[src/rtl/ds_pkg.sv]
// ds_pkg: bus codes, state encoding and widths shared by the
// 2x2 downsampling sequencer and its datapath neighbours.
package ds_pkg;

  localparam int DATA_W = 32;

  localparam logic [3:0] CB_NONE = 4'b0000;
  localparam logic [3:0] CB_SOR  = 4'b1001;
  localparam logic [2:0] AB_NONE = 3'b000;
  localparam logic [2:0] AB_SOR  = 3'b001;

  typedef enum logic [2:0] {
    S_IDLE,
    S_LOAD,
    S_RD,
    S_INC,
    S_EMIT,
    S_DONE
  } state_t;

endpackage

[src/rtl/ds_sor_sequencer.sv]
// ds_sor_sequencer: walks the four source taps of each 2x2 output
// pixel through SOR, handshaking memory reads and averaged results.
module ds_sor_sequencer #(
  parameter int DATA_W = ds_pkg::DATA_W,
  parameter int DIM_W  = 16
) (
  input  logic              clk,
  input  logic              rst,
  input  logic              start,
  input  logic [DATA_W-1:0] src_base,
  input  logic [DIM_W-1:0]  img_w,
  input  logic [DIM_W-1:0]  img_h,
  output logic [3:0]        cbus_en,
  output logic [DATA_W-1:0] cbus_data,
  output logic              sor_inc,
  output logic [2:0]        abus_en,
  output logic              mem_rd_req,
  input  logic              mem_rd_ack,
  output logic              acc_clr,
  output logic              acc_en,
  output logic              out_valid,
  input  logic              out_ready,
  output logic              busy,
  output logic              done
);

  import ds_pkg::*;

  state_t state, state_n;

  logic [DATA_W-1:0] row_ptr, row_ptr_n;
  logic [DATA_W-1:0] p, p_n, tgt;
  logic [DATA_W-1:0] w_ext, row_step;
  logic [DIM_W-1:0]  w_q, w_n, h_q, h_n;
  logic [DIM_W-1:0]  col, col_n, row, row_n;
  logic [DIM_W-1:0]  w_in, h_in;
  logic [DIM_W-1:0]  col_last, row_last;
  logic [1:0]        tap, tap_n;
  logic              rd_done, out_hs;

  assign w_in     = img_w & ~DIM_W'(1);
  assign h_in     = img_h & ~DIM_W'(1);
  assign w_ext    = DATA_W'(w_q);
  assign row_step = row_ptr + (w_ext << 1);
  assign col_last = (w_q >> 1) - DIM_W'(1);
  assign row_last = (h_q >> 1) - DIM_W'(1);

  assign rd_done = mem_rd_req & mem_rd_ack;
  assign out_hs  = out_valid & out_ready;
  assign acc_en  = rd_done;
  assign acc_clr = rd_done & (tap == 2'd0);

  always_comb begin
    state_n   = state;
    row_ptr_n = row_ptr;
    p_n       = p;
    w_n       = w_q;
    h_n       = h_q;
    col_n     = col;
    row_n     = row;
    tap_n     = tap;
    tgt       = '0;
    unique case (state)
      S_IDLE: begin
        if (start) begin
          w_n       = w_in;
          h_n       = h_in;
          row_ptr_n = src_base;
          p_n       = src_base;
          col_n     = '0;
          row_n     = '0;
          tap_n     = '0;
          tgt       = src_base;
          if (w_in < DIM_W'(2) || h_in < DIM_W'(2))
            state_n = S_DONE;
          else
            state_n = S_LOAD;
        end
      end
      S_LOAD: state_n = S_RD;
      S_RD: begin
        if (rd_done) begin
          tap_n = tap + 2'd1;
          unique case (tap)
            2'd1: begin
              state_n = S_LOAD;
              tgt     = p + w_ext;
            end
            2'd3:    state_n = S_EMIT;
            default: state_n = S_INC;
          endcase
        end
      end
      S_INC: state_n = S_RD;
      S_EMIT: begin
        if (out_hs) begin
          if (col < col_last) begin
            col_n   = col + DIM_W'(1);
            p_n     = p + DATA_W'(2);
            tgt     = p + DATA_W'(2);
            state_n = S_LOAD;
          end else if (row < row_last) begin
            col_n     = '0;
            row_n     = row + DIM_W'(1);
            row_ptr_n = row_step;
            p_n       = row_step;
            tgt       = row_step;
            state_n   = S_LOAD;
          end else begin
            state_n = S_DONE;
          end
        end
      end
      S_DONE:  state_n = S_IDLE;
      default: state_n = S_IDLE;
    endcase
  end

  // outputs are decoded from the next state so they appear as flops
  always_ff @(posedge clk) begin
    if (rst) begin
      state      <= S_IDLE;
      row_ptr    <= '0;
      p          <= '0;
      w_q        <= '0;
      h_q        <= '0;
      col        <= '0;
      row        <= '0;
      tap        <= '0;
      cbus_en    <= CB_NONE;
      cbus_data  <= '0;
      sor_inc    <= 1'b0;
      abus_en    <= AB_NONE;
      mem_rd_req <= 1'b0;
      out_valid  <= 1'b0;
      busy       <= 1'b0;
      done       <= 1'b0;
    end else begin
      state      <= state_n;
      row_ptr    <= row_ptr_n;
      p          <= p_n;
      w_q        <= w_n;
      h_q        <= h_n;
      col        <= col_n;
      row        <= row_n;
      tap        <= tap_n;
      cbus_en    <= (state_n == S_LOAD) ? CB_SOR : CB_NONE;
      cbus_data  <= (state_n == S_LOAD) ? tgt : '0;
      sor_inc    <= (state_n == S_INC);
      abus_en    <= (state_n == S_RD) ? AB_SOR : AB_NONE;
      mem_rd_req <= (state_n == S_RD);
      out_valid  <= (state_n == S_EMIT);
      busy       <= (state_n != S_IDLE);
      done       <= (state_n == S_DONE);
    end
  end

endmodule

[config.mk]
export PLATFORM = ihp-sg13g2
export DESIGN_NAME = ds_sor_sequencer
export DESIGN_NICKNAME = d
export VERILOG_FILES = /design/src/rtl/ds_pkg.sv /design/src/rtl/ds_sor_sequencer.sv
export SDC_FILE = /design/constraint.sdc
export NUM_CORES = 1
export LEC_CHECK = 0
export ABC_CLOCK_PERIOD_IN_PS = 2500
export BUFFER_PORTS_ARGS = -buffer_cell sg13g2_buf_4
export CORE_MARGIN = 22
export CORE_UTILIZATION = 45
export CTS_BUF_LIST = sg13g2_buf_8
export CTS_CLUSTER_SIZE = 5
export DETAILED_ROUTE_END_ITERATION = 7
export GPL_ROUTABILITY_DRIVEN = 0
export HOLD_SLACK_MARGIN = 0.15
export SYNTH_ARGS = -nofsm -noshare
export SYNTH_HDL_FRONTEND = slang
export SYNTH_SLANG_ARGS = --single-unit
[constraint.sdc]
create_clock -name clk -period 2.5 [get_ports clk]
set_input_delay 0.25 -clock clk [delete_from_list [all_inputs] [get_ports clk]]
set_output_delay 0.25 -clock clk [all_outputs]
set_load 0.1 [all_outputs]
After elaboration in Yosys (flattened, before gate mapping). Index checks and enable logic that the tools add are counted.

Output and inout port bits: 46. Register bits after elaboration: 175. Bits of input ports: 69.

$add $sub $neg: 8. Bitwise logic cells: 4. Mux-type cells: 37. Equal/unequal tests: 17. Magnitude comparators: 4. Reduce and logical (&&, ||, !) cells: 12.

Operators by type and width (count): 2-to-1 mux 32 bit (12); one-hot mux 32 bit (2 select lines) (2); 2-to-1 mux 16 bit (7); one-hot mux 32 bit (3 select lines) (1); one-hot mux 16 bit (2 select lines) (2); adder 16 x 1 -> 16 bit, second input constant (2); adder 32 x 16 -> 32 bit (1); adder 32 x 17 -> 32 bit (1); adder 32 x 2 -> 32 bit, second input constant (1); < comparator 16 bit (2); < comparator 16 x 2 -> 1 bit, second input constant (2); subtractor 15 x 1 -> 16 bit, second input constant (2); 2-to-1 mux 3 bit (6); equality test 3 x 2 -> 1 bit, second input constant (4); one-hot mux 3 bit (4 select lines) (1); != test 2 bit, second input constant (5); equality test 3 bit, second input constant (3); equality test 3 x 1 -> 1 bit, second input constant (2); one-hot mux 3 bit (2 select lines) (1); AND reduction 5 bit (1); 2-to-1 mux 2 bit (2); 2-to-1 mux 4 bit (1); one-hot mux 2 bit (2 select lines) (1); AND reduction 4 bit (1); 15 further kinds (19).

Logic depth before layout (Yosys ltp). Gate-level depths: netlist (run 1).

Depth after elaboration: 9. Depth in mapped cells: 17. Gate-level depth less buffers: 11.

Worst setup path after synthesis (run 1). OpenSTA, ideal clock, no wires.

Kind: reg-to-reg. Start point: register mem_rd_req. End point: register cbus_data[16]. Library setup time: 121 ps. Stages on the path, launching flop included: 11. Arrival time: 2020 ps. Path buffers: 4. Slack: 359 ps. Cell sequence: dfrbpq_1 nand2_1 inv_1 nand3_1 buf_1 nor3_1 buf_1 buf_1 buf_1 nand2_1 a21oi_2.

Cells in the longest elaborated chain, start to end: 6. Elaborated cells between the ends (all ways): 8.

RTL lines: from (decl) (line ds_sor_sequencer.sv:17) `output logic mem_rd_req,`; from (signal assigned) (line ds_sor_sequencer.sv:151) `mem_rd_req <= (state_n == S_RD);`; AND 1 bit (*) (line ds_sor_sequencer.sv:48) `assign rd_done = mem_rd_req & mem_rd_ack;`; via acc_en (line ds_sor_sequencer.sv:20) `output logic acc_en,`; 2-to-1 mux 3 bit (line ds_sor_sequencer.sv:82) `if (rd_done) begin`; one-hot mux 3 bit (4 select lines) (line ds_sor_sequencer.sv:63) `unique case (state)`; equality test 3 x 1 -> 1 bit (line ds_sor_sequencer.sv:148) `cbus_data <= (state_n == S_LOAD) ? tgt : '0;`; NOT 1 bit (no line); OR reduction 2 bit (no line); to (signal assigned) (line ds_sor_sequencer.sv:148); to (decl) (line ds_sor_sequencer.sv:14) `output logic [DATA_W-1:0] cbus_data,`.

Mark *: on every way through the listed nets, which the timed path passes. The rest lies on a longest branch. A chain may end at the register's enable or synchronous reset.

Worst setup path after layout (run 1).
Start point: register h_q[5]. End point: register cbus_data[23].

Cells in the longest elaborated chain, start to end: 9. Elaborated cells between the ends (all ways): 13.

RTL lines: from (decl) (line ds_sor_sequencer.sv:34) `logic [DIM_W-1:0] w_q, w_n, h_q, h_n;`; from (signal assigned) (line ds_sor_sequencer.sv:143) `h_q <= h_n;`; subtractor 15 x 1 -> 16 bit (*) (line ds_sor_sequencer.sv:46) `assign row_last = (h_q >> 1) - DIM_W'(1);`; < comparator 16 bit (*) (line ds_sor_sequencer.sv:102) `end else if (row < row_last) begin`; 2-to-1 mux 3 bit (line ds_sor_sequencer.sv:102); 2-to-1 mux 3 bit (line ds_sor_sequencer.sv:97) `if (col < col_last) begin`; 2-to-1 mux 3 bit (line ds_sor_sequencer.sv:96) `if (out_hs) begin`; one-hot mux 3 bit (4 select lines) (line ds_sor_sequencer.sv:63); equality test 3 x 1 -> 1 bit (line ds_sor_sequencer.sv:148); NOT 1 bit (no line); OR reduction 2 bit (no line).

Every way passes the cells marked *; elsewhere a longest branch is shown, timed or not.

==> out/metrics.yaml, run 1 <==
fmax_ghz: 0.4197
hold-worst-slack_ns: 0.1826
drc_errors: 0
finalInstanceArea_um2: 28090
critPathCapture: "cbus_data[23]"
share_of_cells_above_drive_strength_1_pct: 14.07
synth_ff_type: "dfrbpq_1"
fp.dieW_um: 269.7
filler_cell_count: 2907
die_area_um2: 72740
diodes: 0
tapCellCount: 0
rr_startpoint: "h_q[5]"
largest_driver_fanout_on_the_critical_path: 8
dpl_cell_area_um2: 25840
core-area_um2: 50310
ys_top_cells_by_count: "nand2_1, a21oi_1, dfrbpq_1, nor2_1, buf_1"
detailedPlace.worstSlack_ns: -0.01049
worst-slew-pin-transition_ns: 0.4644
cts_sinks: 169
timing_hold_violations_final: 0
fin_crit_sh_pct: 95.30
clock_tree_from_tritoncts: "built"
die_y_um: 269.7
post_synth_main_area_contributors: "dfrbpq_1, a21oi_1, nand2_1"
dr_total_vias: 12740
cts-htree-levels: 5
grt_pass1_vias: 12280
cts_inserted_buffers: 49
max-cap-violations: 0
worst-endpoint-arrival_ns: 2.56
syn_area_per_cell_um2: 13.79
dp.final_hpwl_um: 43580
status: "finished with violations"
totalPowerFinal_mw: 7.363
synth_top_cell_area_share_pct: 36.12
synth.lib_cells_used.distinct: 37
stdcell_count: 2096
cts-root-to-sink-buffers: 3
setup.worst_path.start: "h_q[5]"
cell_type_with_the_largest_total_area_after_synthesis: "dfrbpq_1"
drt-total-wl_um: 55180
cts_root_buffer: "buf_8"
yosysMostFrequentCell: "nand2_1"
post_syn_instances: 1662
worstSkewPairLatency_ns: 0.32
maxSlewHeadroom_pct: 81.48
r2r.worst_path.cells: 14
r2r-end: "cbus_data[23]"
initial_core_util_pct: 45.56
clkSlewWorstSetupHoldPaths_ns: 0.03
syn_area_um2: 22920
worst_clock_skew_ns: 0.01601
rsz_0062_raised_after_global_routing: "yes"
detail_route.iter0.violations: 758
drtAntennaViolNets: 0
critical_path_required_ns: 2.68
fin_nets: 2158
crit_path_end_kind: "flip-flop"
grt.total_usage_pct: 9.744
grt_first_pass_wirelength_um: 83710
detail_route.wl_per_cell_um: 26.33
timing.final.ws_setup_ns: 0.1176
grt_start_max_net_pins: 17
yosysSeqAreaShare_pct: 36.12
globalRouteOverflowTotal: 0
setup_viol: 0
rows: 59
hold_path.class: "primary input to flip-flop"
violations: "max-fanout violations"
synth_warnings: 1
detail_route.vias_per_cell: 6.076
pins_over_their_fanout_limit: 1
ios: 115
yosys_register_bits: 169
power-per-cell-area_nw_per_um2: 262.2
setup.worst_path.class: "flip-flop to flip-flop"
dp.cells: 1975
cellLeakagePower_nw: 1528
fin_crit_ns: 2.382
timing.final.max_slew_violations: 0
worst_ir_drop_vdd_uv: 7250
antenna_found_initial: 0
layout-area-overhead-vs-synth_pct: 22.51
firstDrtPassIters: 5
numPortBuffers: 108
worst_setup_path_start_kind: "flip-flop"
reg2reg_setup_slack_ns: 0.12
## area by class of cell
class	count	area, µm²	area share, %
multi-input combinational	1243	12600	44.85
sequential	169	8294	29.53
timing repair buffer	381	4342	15.46
tie	173	1256	4.471
clock buffer	49	1156	4.115
inverter	72	391.9	1.395
clock inverter	9	48.99	0.1744
## through the flow
stage / utilization, % / TNS (ns)
finish: 55.82 / 0
global route: 55.82 / -0.7692
CTS: 54.84 / 0
detailed placement: 51.36 / -0.01049
global placement: 51.36 / 0
floorplan: - / 0
## report_power, final
part	total, mW	switching [mW]	internal [mW]
Clock	2.32	0.871	1.45
Combinational	1.14	0.675	0.466
Sequential	3.90	0.0884	3.81
## layer usage
layer / part of all wire [%] / global-route usage, % / vias to the layer above / wire length, µm
Metal1: - / - / 6530 / -
Metal2: 52 / 24.24 / 5805 / 28510
Metal3: 44 / 15.56 / 400 / 24370
Metal4: 4.2 / 0.1070 / 0 / 2300
Metal5: 0 / 0 / - / 0
## how the worst min path moves through the flow
stage                       startpoint          end  slack (ns)  cells past startpoint
after CTS                    img_w[14]      w_q[14]        0.15                      3
final                     src_base[27]  row_ptr[27]        0.18                      3
after global routing       src_base[6]   row_ptr[6]        0.15                      3
after global placement      row_ptr[0]   row_ptr[0]        0.29                      2
after detailed placement    row_ptr[0]   row_ptr[0]        0.29                      2
after floorplan             row_ptr[0]   row_ptr[0]        0.28                      2
## sequential cells by signal (all words and copies together), names as in the netlist, 2 cells and up
signal,flops
w_q,15
col,16
p,32
row,16
state,3
row_ptr,32
h_q,15
cbus_data,32
tap,2
## layout by cell type (no fill, tap or decap), drive strengths merged, types with 25 or more instances in the layout
master	Yosys	routed
a21oi	218	218
a221oi	39	39
a22oi	43	43
and2	50	50
buf	176	394
dfrbpq	169	169
dlygate4sd3	0	36
inv	72	81
mux2	25	25
nand2	214	214
nand3	53	53
nand4	30	30
nor2	124	124
nor3	66	66
nor4	29	29
o21ai	103	103
tiehi	1	169
xnor2	81	81
xor2	32	32
## timing repair
| item | CTS | global route |
|---|---|---|
| gates cloned | 0 | 0 |
| endpoints found under the hold margin | 32 | 4 |
| hold buffers | 32 | 4 |
| pin swaps | 1 | 23 |
| setup endpoints to repair | 9 | 128 |
| resized for setup | 1 | 43 |
| setup buffers | 2 | 25 |
## cells by family (layout without fill, tap and decap cells)
group / after synthesis / after routing / share of synthesized area [%]
buffers and inverters: 248 / 511 / 9.269
AOI/OAI and AO/OA: 422 / 422 / 19.02
and+or+nand+nor: 683 / 683 / 26.40
DFF: 169 / 169 / 36.12
xor gates and xnor gates: 113 / 113 / 7.155
other: 2 / 173 / 0.06332
muxes: 25 / 25 / 1.979
## worst max-delay path, stage by stage (launching register included)
cell and delay (ns):
dfrbpq_1 0.21, or4_1 0.25, nor3_2 0.16, nand2_2 0.10, a221oi_1 0.26, a221oi_1 0.12, a221oi_1 0.27, buf_1 0.13
nor3_1 0.05, nand2b_2 0.13, o21ai_1 0.16, nand2b_2 0.16, buf_8 0.11, buf_8 0.10, a21oi_2 0.03
Power figures use the tool's default switching activity.
==> run 2, diff against run 1 <==
--- a/config.mk
+++ b/config.mk
@@ -8,7 +8,7 @@
 export ABC_CLOCK_PERIOD_IN_PS = 2500
 export BUFFER_PORTS_ARGS = -buffer_cell sg13g2_buf_4
 export CORE_MARGIN = 22
-export CORE_UTILIZATION = 45
+export CORE_UTILIZATION = 40
 export CTS_BUF_LIST = sg13g2_buf_8
 export CTS_CLUSTER_SIZE = 5
 export DETAILED_ROUTE_END_ITERATION = 7
==> out/metrics.yaml, run 2 (synthesis gave the netlist of run 1 again) <==
status: "finished with violations"
violations: "max-fanout violations"
r2r.worst_path.cells: 18  # +4
cts_root_buffer: "buf_8"
setup_viol: 0  # unchanged
detail_route.wl_per_cell_um: 26.38  # +0.21%
detail_route.vias_per_cell: 5.980  # -1.6%
dp.final_hpwl_um: 44250  # +1.5%
cpPeakStageDelay_ns: 0.19  # -0.08 ns
fin_crit_sh_pct: 95.10  # -0.20 points
highest_layer: "Metal5"
critical_path_required_ns: 2.68  # about the same
share_of_cells_above_drive_strength_1_pct: 12.99  # -1.1 points
crit_family: "buffers and inverters"
pins_over_their_fanout_limit: 1  # unchanged
setup.worst_path.class: "flip-flop to flip-flop"
crit_path_end_kind: "flip-flop"
wl_metal3_um: 25000  # +2.6%
hold_path_cell_cnt: 3  # unchanged
commonest_non_fill_non_tap_cell_in_the_layout: "nand2_1"
die_y_um: 283.4  # +5.1%
grt_start_max_net_pins: 17  # unchanged
antenna_found_initial: 0  # unchanged
crit_path_top_delay_cell: "or3_1"
die_area_um2: 80320  # +10%
finalSetupTns_ns: 0  # unchanged
ios: 115  # unchanged
rr_startpoint: "w_q[5]"
fin_nets: 2171  # +0.60%
worst_setup_path_start_kind: "flip-flop"
worst_ir_drop_vdd_uv: 12540  # +73%
worst-endpoint-arrival_ns: 2.56  # about the same
detailedPlace.worstSlack_ns: -0.04424  # -0.03376 ns
most-common-layout-cells: "nand2_1, a21oi_1, buf_1"
dp.cells: 1984  # +0.46%
finish.utilization_pct: 49.40  # -6.4 points
path_depth: 18  # +4
drtAntennaViolNets: 0  # unchanged
max-cap-violations: 0  # unchanged
detail_route.iter0.violations: 696  # -8.2%
timing.final.max_slew_violations: 0  # unchanged
tapCellCount: 0  # unchanged
fmax_ghz: 0.4206  # +0.21%
hold-worst-slack_ns: 0.1821  # -0.0004720 ns
top_regs: "cbus_data: 32 flops, p: 32 flops, row_ptr: 32 flops"
stdcell_count: 2109  # +0.62%
fin_crit_ns: 2.378  # -0.004880 ns
worst_clock_skew_ns: 0.02514  # +0.009123 ns
r2r-end: "cbus_data[17]"
cts-htree-levels: 5  # unchanged
firstDrtPassIters: 5  # unchanged
cts-root-to-sink-buffers: 3  # unchanged
drt-total-wl_um: 55640  # +0.83%
rows: 63  # +6.8%
reg2reg_setup_slack_ns: 0.12  # about the same
crit_buf_inv: 7  # +4
clkSlewWorstSetupHoldPaths_ns: 0.03  # about the same
core-area_um2: 56930  # +13%
diodes: 0  # unchanged
metal2_length_um: 28410  # -0.38%
timing_hold_violations_final: 0  # unchanged
timing.critical_path.cells: "buf_1 -> buf_1 -> or3_1 -> o21ai_1 -> nand3_1 -> o21ai_1 -> a21o_1 -> a221oi_1 -> nand3_1 -> buf_4 -> buf_4 -> nand3_1 -> o21ai_1 -> nand2b_2 -> buf_8 -> buf_8 -> buf_4 -> a21oi_2"
metal4RoutedLength_um: 2173  # -5.5%
fp.dieW_um: 283.4  # +5.1%
layout-area-overhead-vs-synth_pct: 22.68
grt.total_usage_pct: 9.005  # -0.74 points
largest_driver_fanout_on_the_critical_path: 8  # unchanged
numPortBuffers: 108  # unchanged
initial_core_util_pct: 40.27  # -5.3 points
cts_inserted_buffers: 49  # unchanged
cellLeakagePower_nw: 1933  # +27%
filler_cell_count: 3443  # +18%
worstSkewPairLatency_ns: 0.33  # about the same
clock_tree_from_tritoncts: "built"
globalRouteOverflowTotal: 0  # unchanged
dr_total_vias: 12610  # -0.97%
timing.final.ws_setup_ns: 0.1225  # +0.004880 ns
grt_first_pass_wirelength_um: 85700  # +2.4%
setup.worst_path.start: "w_q[5]"
power-per-cell-area_nw_per_um2: 262.6  # +0.17%
dpl_cell_area_um2: 25880  # +0.15%
grt_pass1_vias: 12650  # +3.0%
critPathCapture: "cbus_data[17]"
hold_path.class: "primary input to flip-flop"
finalInstanceArea_um2: 28120  # +0.14%
maxSlewHeadroom_pct: 82.29  # +0.81 points
cts_sinks: 169  # unchanged
drc_errors: 0  # unchanged
totalPowerFinal_mw: 7.385  # +0.31%
worst-slew-pin-transition_ns: 0.4441  # -0.02038 ns
[run 2: power breakdown]
group	total, mW	switching (mW)	internal, mW
clock network	2.34	0.896	1.45
logic	1.14	0.676	0.467
registers	3.90	0.0861	3.81
total	7.39	1.66	5.73
[run 2: what timing repair did]
action / in CTS / in global routing
endpoints found under the setup margin: 8 / 84
hold endpoints to repair: 37 / 13
resized for setup: 1 / 14
hold buffers: 37 / 11
pin swaps: 1 / 15
setup buffers: 1 / 19
[run 2: worst min-delay path by stage]
| stage | from | end | slack (ns) |
|---|---|---|---|
| 4_1_cts | src_base[10] | row_ptr[10] | 0.15 |
| 3_3_place_gp | p[0] | p[0] | 0.29 |
| 2_1_floorplan | row_ptr[0] | row_ptr[0] | 0.28 |
| 6_report | src_base[9] | row_ptr[9] | 0.18 |
| 3_5_place_dp | row_ptr[0] | row_ptr[0] | 0.29 |
| 5_1_grt | src_base[24] | row_ptr[24] | 0.16 |
[run 2: worst register-to-register path, stage by stage (launching register included)]
cell	delay, ns
dfrbpq_1	0.18
buf_1	0.13
buf_1	0.15
or3_1	0.19
o21ai_1	0.13
nand3_1	0.13
o21ai_1	0.11
a21o_1	0.14
a221oi_1	0.09
nand3_1	0.09
buf_4	0.11
buf_4	0.10
nand3_1	0.10
o21ai_1	0.14
nand2b_2	0.13
buf_8	0.10
buf_8	0.09
buf_4	0.12
a21oi_2	0.04
[run 2: routing by layer]
metal	vias to the layer above	track usage, %
Metal5	-	0
Metal4	4	0.2621
Metal3	346	14.90
Metal2	5707	21.55
Metal1	6554	-
[run 2: cell type report]
class | count | area [µm²] | share of cell area, %
inverters | 72 | 391.9 | 1.394
multi-input cells | 1243 | 12550 | 44.61
clock inverters | 9 | 48.99 | 0.1742
clock buffers | 49 | 1156 | 4.110
flip-flops and latches | 169 | 8283 | 29.45
tie cells | 173 | 1256 | 4.465
repair buffers | 394 | 4442 | 15.79
==> run 3, diff against run 2 <==
--- a/config.mk
+++ b/config.mk
@@ -9,7 +9,7 @@
 export BUFFER_PORTS_ARGS = -buffer_cell sg13g2_buf_4
 export CORE_MARGIN = 22
 export CORE_UTILIZATION = 40
-export CTS_BUF_LIST = sg13g2_buf_8
+export CTS_BUF_LIST = sg13g2_buf_16
 export CTS_CLUSTER_SIZE = 5
 export DETAILED_ROUTE_END_ITERATION = 7
 export GPL_ROUTABILITY_DRIVEN = 0
==> out/metrics.yaml, run 3 (synthesis gave the netlist of run 1 again) <==
power.share.sequential_pct: 43.3  # -9.5 points
die_y_um: 283.4  # unchanged
power-per-cell-area_nw_per_um2: 312.2  # +19%
drtAntennaViolNets: 0  # unchanged
top_regs: "cbus_data: 32 flops, p: 32 flops, row_ptr: 32 flops"
die_area_um2: 80320  # unchanged
max-cap-violations: 0  # unchanged
cellLeakagePower_nw: 1921  # -0.61%
detail_route.vias_per_cell: 6.045  # +1.1%
pins_over_their_fanout_limit: 1  # unchanged
hold_path_cell_cnt: 3  # unchanged
cts_root_buffer: "buf_16"
cts_sinks: 169  # unchanged
worst_ir_drop_vdd_uv: 11060  # -12%
fin_crit_sh_pct: 94.65  # -0.45 points
antenna_found_initial: 0  # unchanged
initial_core_util_pct: 40.27  # unchanged
fmax_ghz: 0.4226  # +0.48%
core-area_um2: 56930  # unchanged
ios: 115  # unchanged
status: "finished with violations"
finish.utilization_pct: 50.75  # +1.3 points
worst_clock_skew_ns: 0.009553  # -0.01558 ns
hold_path.class: "primary input to flip-flop"
critical_path_required_ns: 2.66  # -0.02 ns
clock_tree_from_tritoncts: "built"
crit_path_end_kind: "flip-flop"
grt_start_max_net_pins: 17  # unchanged
fp.dieW_um: 283.4  # unchanged
worst-endpoint-arrival_ns: 2.53  # -0.03 ns
timing.final.max_slew_violations: 0  # unchanged
share_of_cells_above_drive_strength_1_pct: 13.01  # +0.022 points
clockPowerShare_pct: 44.3  # +13 points
hold-worst-slack_ns: 0.1702  # -0.01196 ns
violations: "max-fanout violations"
rows: 63  # unchanged
dpl_cell_area_um2: 25880  # unchanged
worst-slew-pin-transition_ns: 0.4616  # +0.01753 ns
timing_hold_violations_final: 0  # unchanged
dr_total_vias: 12630  # +0.18%
power.switching_mw: 1.902  # +15%
commonest_non_fill_non_tap_cell_in_the_layout: "nand2_1"
tapCellCount: 0  # unchanged
totalPowerFinal_mw: 9.019  # +22%
maxSlewHeadroom_pct: 81.59  # -0.70 points
crit_path_top_delay_cell: "dfrbpq_1"
cts_inserted_buffers: 49  # unchanged
p_int_mw: 7.115  # +24%
drc_errors: 0  # unchanged
numPortBuffers: 108  # unchanged
r2r.worst_path.cells: 14  # -4
drt-total-wl_um: 55660  # about the same
crit_path_frequent_cell: "a221oi_1"
timing.critical_path.cells: "nor2b_1 -> a221oi_1 -> nor4_1 -> buf_1 -> o21ai_1 -> a221oi_1 -> a21o_1 -> nand3_1 -> nand2_1 -> buf_4 -> buf_8 -> mux2_1 -> a22oi_1 -> a21oi_1"
grt_first_pass_wirelength_um: 85700  # unchanged
setup.worst_path.class: "flip-flop to flip-flop"
cts-root-to-sink-buffers: 3  # unchanged
most-common-layout-cells: "nand2_1, a21oi_1, buf_1"
worstSkewPairLatency_ns: 0.30  # -0.03 ns
swShare_pct: 21.09  # -1.4 points
layout-area-overhead-vs-synth_pct: 26.02
grt_pass1_vias: 12630  # -0.17%
detail_route.wl_per_cell_um: 26.63  # +0.95%
fin_crit_ns: 2.366  # -0.01129 ns
rsz_0062_raised_after_global_routing: "yes"
detail_route.iter0.violations: 631  # -9.3%
pwr-share-comb_pct: 12.4  # -3.1 points
clkSlewWorstSetupHoldPaths_ns: 0.02  # about the same
diodes: 0  # unchanged
worst_setup_path_start_kind: "flip-flop"
dp.final_hpwl_um: 44250  # unchanged
fin_nets: 2152  # -0.88%
largest_driver_fanout_on_the_critical_path: 8  # unchanged
setup_viol: 0  # unchanged
cpPeakStageDelay_ns: 0.24  # +0.05 ns
grt.total_usage_pct: 8.984  # -0.021 points
cts-htree-levels: 5  # unchanged
globalRouteOverflowTotal: 0  # unchanged
firstDrtPassIters: 5  # unchanged
finalInstanceArea_um2: 28890  # +2.7%
[run 3: cell types whose count changed in the layout (fill, tap and decap cells not counted)]
cell           previous run  this run
buf_16                    0        49
buf_8                    62        13
dlygate4sd3_1            48        30
buf_1                   175       174
buf_2                    39        38
buf_4                   119       120
dfrbpq_1                167       168
dfrbpq_2                  2         1
nand2_1                 211       212
nand2_2                   3         2
[run 3: routing by layer]
metal	routed length, µm	GRT usage, %	up-vias
Metal1	-	-	6523
Metal2	28410	21.64	5746
Metal3	25140	14.81	354
Metal4	2070	0.1926	11
Metal5	44	0	-
[run 3: power by group through the flow]
stage	Combinational (mW)	Clock (mW)	Sequential, mW
after global placement	1.03	0	3.92
after detailed placement	1.05	0	3.93
after global routing	1.23	4.14	3.92
after floorplan	0.731	0	3.93
after CTS	1.09	4.02	3.90
final	1.12	4.00	3.90
[run 3: critical path: cells and delay by family, from the launching register on]
family          cells  cell delay (ns)
compound gates      6             0.76
simple gates        4             0.65
buf+inv             3             0.41
flops               1             0.24
mux                 1             0.16
[run 3: repair_timing]
| item | 4_1_cts | 5_1_grt |
|---|---|---|
| setup endpoints to repair | 8 | 95 |
| endpoints found under the hold margin | 30 | 0 |
| cloned | 0 | 0 |
| setup buffers | 1 | 18 |
| gates resized for setup | 1 | 15 |
| pin swaps | 1 | 19 |
| hold buffers | 30 | 0 |
[run 3: path summary, 6_finish.rpt]
kind	start	slack, ns	to
min	img_h[4]	0.17	h_q[4]
max	w_q[3]	0.13	p[5]
max reg2reg	w_q[3]	0.13	p[5]
min reg2reg	row_ptr[0]	0.30	row_ptr[0]
[run 3: final cells by class]
class                      count  area (µm²)
inverter                      72       391.9
tie                          173        1256
multi-input combinational   1243       12540
sequential                   169        8281
clock buffer                  49        2223
clock inverter                 9       48.99
timing repair buffer         375        4146
fill                        3345       28040
[run 3: metrics by stage]
step	worst slack, ns	setup TNS, ns	std cells
floorplan	0.3588	0	1833
global placement	0.1012	0	1983
detailed placement	-0.04424	-0.3093	1984
CTS	0.04025	0	2073
global route	-0.02680	-0.06660	2090
finish	0.1338	0	2090
